$ cat src/rtl/hmc_rf_responder.sv
// hmc_rf_responder: responder end of the HMC register-file access port.
// Accepts one read or write at a time and completes it ACCESS_LAT cycles
// later with a single-cycle rf_access_complete pulse.
//   addr 0            : ID (read-only, ID_VALUE)
//   addr 1            : ACCESS_CNT (read-only, 32-bit, zero-extended)
//   addr 2..NUM_REGS-1: 64-bit scratch registers
//   addr >= NUM_REGS  : invalid (completes with rf_invalid_address)
// Optional build macro RF_CLEAR_ON_READ_EN: a valid read of ACCESS_CNT
// returns the current count and then clears it.
// ACCESS_CNT_RESET sets the counter's reset value (0 for normal operation);
// it lets bring-up benches start the counter close to its wrap point.
module hmc_rf_responder #(
  parameter int unsigned NUM_REGS         = 8,
  parameter int unsigned ACCESS_LAT       = 2,
  parameter logic [63:0] ID_VALUE         = 64'h0000_0000_484D_4301,
  parameter logic [31:0] ACCESS_CNT_RESET = 32'h0000_0000
) (
  input  logic        clk_hmc,
  input  logic        res_hmc,
  input  logic [3:0]  rf_address,
  input  logic        rf_write_en,
  input  logic        rf_read_en,
  input  logic [63:0] rf_write_data,
  output logic [63:0] rf_read_data,
  output logic        rf_access_complete,
  output logic        rf_invalid_address
);

  typedef enum logic [1:0] {
    ST_IDLE = 2'd0,
    ST_BUSY = 2'd1,
    ST_DONE = 2'd2
  } state_t;

  localparam logic [4:0] NUM_REGS_W = 5'(NUM_REGS);
  localparam logic [3:0] LAT_M1     = 4'(ACCESS_LAT - 1);

  state_t      state;
  logic [3:0]  lat_cnt;
  logic [3:0]  op_addr;
  logic        op_write;
  logic        op_invalid;
  logic [63:0] op_data;
  logic [31:0] access_cnt;
  logic [63:0] scratch [16];
  logic [63:0] read_value;
  logic        addr_out_of_range;
  logic        clear_on_read;

  assign addr_out_of_range = ({1'b0, rf_address} >= NUM_REGS_W);

`ifdef RF_CLEAR_ON_READ_EN
  assign clear_on_read = !op_write && (op_addr == 4'd1);
`else
  assign clear_on_read = 1'b0;
`endif

  // Read mux over the register map for the latched address.
  always_comb begin
    // NOTE: default assignment first so no path leaves read_value unassigned (no latch).
    read_value = scratch[op_addr];
    if (op_addr == 4'd0) begin
      read_value = ID_VALUE;
    end else if (op_addr == 4'd1) begin
      read_value = {32'd0, access_cnt};
    end
  end

  // Access FSM: latch request, count latency, then complete with registered outputs.
  always_ff @(posedge clk_hmc) begin
    if (res_hmc) begin
      state              <= ST_IDLE;
      lat_cnt            <= 4'd0;
      op_addr            <= 4'd0;
      op_write           <= 1'b0;
      op_invalid         <= 1'b0;
      op_data            <= 64'd0;
      access_cnt         <= ACCESS_CNT_RESET;
      rf_read_data       <= 64'd0;
      rf_access_complete <= 1'b0;
      rf_invalid_address <= 1'b0;
    end else begin
      // NOTE: non-blocking assignments so every register here updates from pre-edge values.
      rf_access_complete <= 1'b0;
      rf_invalid_address <= 1'b0;
      case (state)
        ST_IDLE: begin
          if (rf_write_en || rf_read_en) begin
            op_addr    <= rf_address;
            op_write   <= rf_write_en;
            op_data    <= rf_write_data;
            op_invalid <= (rf_write_en && rf_read_en) || addr_out_of_range;
            lat_cnt    <= LAT_M1;
            state      <= (ACCESS_LAT == 1) ? ST_DONE : ST_BUSY;
          end
        end
        ST_BUSY: begin
          lat_cnt <= lat_cnt - 4'd1;
          if (lat_cnt == 4'd1) begin
            state <= ST_DONE;
          end
        end
        ST_DONE: begin
          rf_access_complete <= 1'b1;
          rf_invalid_address <= op_invalid;
          rf_read_data       <= (op_invalid || op_write) ? 64'd0 : read_value;
          if (!op_invalid) begin
            access_cnt <= clear_on_read ? 32'd0 : access_cnt + 32'd1;
          end
          state <= ST_IDLE;
        end
        default: state <= ST_IDLE;
      endcase
    end
  end

  // Scratch registers: write committed on the completion edge of a valid write.
  always_ff @(posedge clk_hmc) begin
    if (res_hmc) begin
      // NOTE: the scratch array is cleared by reset because software expects 0 after reset.
      for (int i = 0; i < 16; i++) begin
        scratch[i] <= 64'd0;
      end
    end else if (state == ST_DONE && op_write && !op_invalid && op_addr >= 4'd2) begin
      scratch[op_addr] <= op_data;
    end
  end

endmodule
$ cat config.mk
export PLATFORM = asap7
export DESIGN_NAME = hmc_rf_responder
export DESIGN_NICKNAME = d
export VERILOG_FILES = /design/src/rtl/hmc_rf_responder.sv
export SDC_FILE = /design/constraint.sdc
export NUM_CORES = 2
export LEC_CHECK = 0
export ABC_AREA = 1
export BUFFER_PORTS_ARGS = -buffer_cell BUFx2_ASAP7_75t_R
export CAP_MARGIN = 10
export CORE_ASPECT_RATIO = 1.1
export CORE_MARGIN = 1.2
export CORE_UTILIZATION = 35
export CORNER = TC
export DETAILED_ROUTE_END_ITERATION = 12
export PLACE_DENSITY = 0.55
export SYNTH_ARGS = -nofsm -noshare
export SYNTH_HDL_FRONTEND = slang
export SYNTH_SLANG_ARGS = --single-unit
$ cat constraint.sdc
# times in ps, capacitances in fF
create_clock -name clk_hmc -period 560 [get_ports clk_hmc]
set_clock_uncertainty 10 [all_clocks]
set_input_delay 140 -clock clk_hmc [delete_from_list [all_inputs] [get_ports clk_hmc]]
set_output_delay 140 -clock clk_hmc [all_outputs]
set_load 3 [all_outputs]
## After elaboration in Yosys (flattened, before gate mapping)

Memory sizes are Yosys's and may differ from the RTL's. A register that Yosys moved wholly into a read port is not among the register bits.
Cells that the tools add are included.

| cells by class | value |
|---|---|
| $add $sub $neg | 2 |
| $lt $le $gt $ge | 2 |
| eq/ne operators | 6 |
| multiplexer cells | 19 |
| bitwise logic cells | 2 |
| reductions and logical operators | 17 |

Operator list:

| kind | number |
|---|---|
| $mux 64 | 4 |
| $reduce_or 64->1 | 1 |
| $add 32x1->32 const B | 1 |
| $mux 4 | 4 |
| $eq 4x1->1 const B | 2 |
| $pmux 4 s2 | 1 |
| $reduce_and 2->1 | 4 |
| $mux 1 | 7 |
| $ge 4x2->1 const B | 1 |
| $ge 4x4->1 const B | 1 |
| $logic_and 1x1->1 | 4 |
| $logic_not 4->1 | 1 |
| $mux 2 | 2 |
| $ne 2x2->1 const B | 2 |
| $pmux 2 s2 | 1 |
| $sub 4x1->4 const B | 1 |
| $logic_or 1x1->1 | 3 |
| $eq 2x1->1 const B | 1 |
| $eq 2x2->1 const B | 1 |
| $logic_not 2->1 | 1 |
| $not 1->1 | 2 |
| $reduce_bool 2->1 | 1 |
| $reduce_or 2->1 | 1 |
| $logic_not 1->1 | 1 |

| word-level totals | value |
|---|---|
| register bits | 174 |
| bits in writable memories | 1024 |
| input bits | 72 |
| output and inout port bits | 66 |
| word-level logic and storage cells | 59 |
| memories kept | 1 |

Memories:

| memory | words | bits a word | rd ports | clocked after Yosys merged registers in | wr ports | RTL line | source |
|---|---|---|---|---|---|---|---|
| scratch | 16 | 64 | 1 | 1 | 16 | 45 | `logic [63:0] scratch [16];` |

## Depth between registers and ports, before layout

| depth | value |
|---|---|
| word-level depth | 9 |
| gate-level depth with buffers | 11 |
| depth with buffers taken out | 9 |

## Worst setup path after synthesis

Ideal clock, no wire load.

| path | value |
|---|---|
| path kind | input to register |
| start point | input port res_hmc |
| end point | memory scratch[13][10] |
| setup time | 21.4 ps |
| arrival time | 338.2 ps |
| data required time | 528.6 ps |
| slack | 190.5 ps |
| stages on the path | 9 |
| buffers on the path | 3 |
| path through | BUFx2 > NOR2x2 > INVx1 > NOR3x1 > INVx1 > BUFx2 > BUFx2 > OR3x1 > OAI21x1 |

RTL lines:

| element | RTL line | source |
|---|---|---|
| from (decl) | 19 | `input logic res_hmc,` |
| to (decl) | 45 |  |

==> Implementation_results.wiki <==
{| class="wikitable"
! Metric !! Value
|-
| Part of the Yosys area used for sequential elements || 42.22%
|-
| Net Switching || 0.001715 W
|-
| WL M2 || 8117 um
|-
| Setup Viol. Count Final || 0
|-
| Net count of the mapped netlist || 5241
|-
| Routed length on M3 || 10920 um
|-
| Area Growth Syn to Fin || 3.055%
|-
| Crit path capture type || register
|-
| Switching share of power || 30.69%
|-
| Tmin final || 461.5 ps
|-
| Worst path cell trace || AND3x2 -> INVx8 -> AND4x2 -> NAND2x2 -> NAND2x2 -> BUFx10 -> OAI22x1
|-
| Fraction of layout instances using a drive strength above 1 || 15.07%
|-
| Max-slew violation count || 0
|-
| Topmost layer with routed signal wires || M5
|-
| Max frequency || 2.167 GHz
|-
| 1st-iter DRT viols || 722
|-
| Unrepaired setup endpoints after global routing || no
|-
| Synthesized area per cell || 0.1435 sq um
|-
| Total overflow reported by the global router || 0
|-
| Global placer's final weighted congestion || 0.5618
|-
| Critical path data arrival time || 525 ps
|-
| Worst hold slack across all endpoints || 40.36 ps
|-
| CTS tree || built
|-
| Sequential cell fraction of total power || 44.7%
|-
| Cell with the largest stage delay on the worst path || DFFHQNx1_ASAP7_75t_R
|-
| Worst-case setup slack after placement || 88.09 ps
|-
| Total global-route track usage || 10.21%
|-
| Critical path class || reg -> reg
|-
| Clock latency on the worst-skew pair || 101 ps
|-
| Class of the worst hold path || reg -> reg
|-
| Gate count after technology mapping || 5169
|-
| M4 layer wire length in the routed design || 1201 um
|-
| Die ar. || 0.002346 sq mm
|-
| Share of the cycle needed by the critical path after routing || 82.41%
|-
| Leakage power figure || 672.2 nW
|-
| Worst vdd rail ir drop || 3.850 mV
|-
| Worst rel slew slack || 1.815%
|-
| Initial Utilization || 35.20%
|-
| # resized after CTS || 0
|-
| Internal power || 0.003872 W
|-
| Core area || 0.002107 sq mm
|-
| Count of yosys warnings during synthesis || 1
|-
| Syn Std Cell Area || 741.8 sq um
|-
| Maximum level of the CTS H-tree || 2
|-
| Root buffer selected by CTS || BUFx16f_ASAP7_75t_R
|-
| Vias in the first global route || 43.07k
|-
| Clock network fraction of total power || 37.3%
|-
| Most used DFF post-synth || DFFHQNx1_ASAP7_75t_R
|-
| Leading cell types by total area after synthesis || DFFHQNx1_ASAP7_75t_R 42%, OAI21x1_ASAP7_75t_R 12%, OAI22x1_ASAP7_75t_R 10%, AOI21x1_ASAP7_75t_R 5.5%, OR3x1_ASAP7_75t_R 4.5%
|-
| Result of the run || complete, no violations
|-
| Largest incremental delay on the critical path || 79 ps
|-
| Pin count of the biggest net entering global routing || 204
|-
| Detailed-route wire length per cell || 3.765 um
|-
| Postcts setup bufs || 0
|-
| Combinational share of power || 18.0%
|-
| Pwr per Cell Area || 7309 mW/mm^2
|-
| Cell type with the highest occurrence count on the critical path || NAND2x2_ASAP7_75t_R
|-
| I/O Buffers || 137
|-
| Clock Sinks || 1074
|-
| Post-route worst setup slack || 98.51 ps
|-
| Number of placement rows || 178
|-
| Crit path required time || 624 ps
|-
| DR vias || 48.55k
|-
| Largest fanout on the critical path || 49
|-
| Cts-stage hold buffer count || 0
|-
| Max-cap violation count || 0
|-
| DRT antenna net count || 0
|-
| Flop and latch count out of synthesis || 1074
|-
| First-pass detailed-route iteration total || 4
|-
| Element type at the critical path start || register
|-
| Chip width || 46.29 um
|-
| CP Depth || 7
|-
| Detailed placement HPWL || 12570 um
|-
| CTS max path bufs || 3
|-
| Setup tns final || 0 ps
|-
| Cell type contributing the most total cell area after synthesis || DFFHQNx1_ASAP7_75t_R
|-
| Final hold viol count || 0
|-
| Total DRC errors in the routed layout || 0
|-
| Average via count per standard cell || 8.886
|-
| Final Net Count || 5040
|-
| Number of buffers created by CTS || 59
|-
| Number of distinct standard cells referenced by the synthesized netlist || 36
|-
| Y dimension of the die || 50.68 um
|-
| Wire length of the first global-routing pass || 29000 um
|-
| Worst-case reg-to-reg path depth || 7
|-
| Top cell type's share of synthesized area || 42.22%
|-
| Worst Path Buf+Inv || 2
|-
| Routed WL || 20570 um
|-
| Cell family contributing the most delay on the critical path || simple AND/OR/NAND/NOR gates
|-
| Pin slew with the least headroom to its limit || 314.2 ps
|-
| Clock-pin transition on the worst setup and hold timing paths || 16 ps
|-
| Number of cells on the worst hold path || 1
|-
| Synth async-reset ratio || 0%
|-
| Total I/O pin count || 138
|-
| Diodes inserted || 0
|}
-- metal layers --
metal  vias up  GRT usage (%)
M4         213          1.296
M2       28581          23.48
M1       17615              -
M6           0              0
M5           0          1.180
M7           -              0
M3        2136          23.04
-- kinds of logic after synthesis --
logic type,share of synthesized area (%)
flops,42.22
compound gates,34.52
xor+xnor,0.04324
buf+inv,8.222
simple gates,15.00
-- sequential cells by signal, summed over array words and instances, names as in the netlist, named ones only --
| signal | flops |
|---|---|
| op_invalid | 1 |
| rf_invalid_address | 1 |
| state | 2 |
| rf_read_data | 64 |
| op_addr | 4 |
| rf_access_complete | 1 |
| op_write | 1 |
| access_cnt | 32 |
| scratch | 896 |
| lat_cnt | 4 |
| op_data | 64 |
-- synthesized netlist by cell type, types with 18 or more instances --
library cell and n:
AND2x2_ASAP7_75t_R 116, INVx1_ASAP7_75t_R 223, OR3x1_ASAP7_75t_R 384, AOI211x1_ASAP7_75t_R 49, OA211x2_ASAP7_75t_R 66, DFFHQNx1_ASAP7_75t_R 1074, NAND2x2_ASAP7_75t_R 18, BUFx3_ASAP7_75t_R 28
AO21x1_ASAP7_75t_R 215, BUFx12f_ASAP7_75t_R 49, OAI22x1_ASAP7_75t_R 525, OA21x2_ASAP7_75t_R 145, AOI21x1_ASAP7_75t_R 352, AND3x1_ASAP7_75t_R 19, BUFx4f_ASAP7_75t_R 48, NOR2x1_ASAP7_75t_R 356
NAND2x1_ASAP7_75t_R 280, NOR3x1_ASAP7_75t_R 31, OAI21x1_ASAP7_75t_R 756, BUFx2_ASAP7_75t_R 393
-- cell usage in the layout (no fill, tap or decap), types with 3 or more instances in the layout --
| master | instances |
|---|---|
| AND2x2_ASAP7_75t_R | 116 |
| AND3x1_ASAP7_75t_R | 19 |
| AND4x1_ASAP7_75t_R | 5 |
| AO21x1_ASAP7_75t_R | 209 |
| AO21x2_ASAP7_75t_R | 6 |
| AOI211x1_ASAP7_75t_R | 49 |
| AOI21x1_ASAP7_75t_R | 352 |
| BUFx10_ASAP7_75t_R | 19 |
| BUFx16f_ASAP7_75t_R | 5 |
| BUFx2_ASAP7_75t_R | 146 |
| BUFx24_ASAP7_75t_R | 60 |
| BUFx3_ASAP7_75t_R | 61 |
| BUFx4f_ASAP7_75t_R | 9 |
| BUFx6f_ASAP7_75t_R | 56 |
| DFFHQNx1_ASAP7_75t_R | 1070 |
| DFFHQNx3_ASAP7_75t_R | 4 |
| INVx1_ASAP7_75t_R | 213 |
| INVx2_ASAP7_75t_R | 4 |
| INVx3_ASAP7_75t_R | 13 |
| INVx4_ASAP7_75t_R | 6 |
| INVx6_ASAP7_75t_R | 4 |
| NAND2x1_ASAP7_75t_R | 280 |
| NAND2x2_ASAP7_75t_R | 18 |
| NAND3x1_ASAP7_75t_R | 5 |
| NOR2x1_ASAP7_75t_R | 356 |
| NOR2x2_ASAP7_75t_R | 3 |
| NOR3x1_ASAP7_75t_R | 31 |
| OA211x2_ASAP7_75t_R | 66 |
| OA21x2_ASAP7_75t_R | 145 |
| OAI21x1_ASAP7_75t_R | 756 |
| OAI22x1_ASAP7_75t_R | 525 |
| OR3x1_ASAP7_75t_R | 384 |
-- cell type report --
cell class              instances  area (sq um)
clock buffers                  90         30.38
clock inverters                20         2.901
fillers                      9682          1343
inverters                     228         10.51
multi-input cells            3338         367.7
flip-flops and latches       1074         313.3
well taps                     446         13.01
repair buffers                267         26.64
-- power groups by stage --
stage / combinational (W) / sequential, W / clock (W)
2_1_floorplan: 0.000962 / 0.00244 / 0
3_3_place_gp: 0.000999 / 0.00258 / 0
3_5_place_dp: 0.00100 / 0.00258 / 0
4_1_cts: 0.00100 / 0.00250 / 0.00210
5_1_grt: 0.00105 / 0.00250 / 0.00217
6_report: 0.00100 / 0.00250 / 0.00209
-- worst paths after layout --
path	from	end	slack (ps)
hold reg to reg	scratch[15][1]	scratch[15][1]	40
hold / removal	scratch[15][1]	scratch[15][1]	40
setup reg to reg	op_addr[3]	scratch[10][0]	99
setup / recovery	op_addr[3]	scratch[10][0]	99
-- metrics by stage --
stage | power (W) | utilization, % | cell area (sq um) | std cells
floorplan | 0.003405 | - | 741.8 | 5169
global placement | 0.003580 | 34.67 | 730.7 | 5352
global route | 0.005714 | 36.27 | 764.4 | 5463
CTS | 0.005608 | 36.25 | 764.0 | 5462
detailed placement | 0.003581 | 34.67 | 730.7 | 5352
finish | 0.005587 | 36.27 | 764.4 | 5463
(Power assumes the default switching activity.)
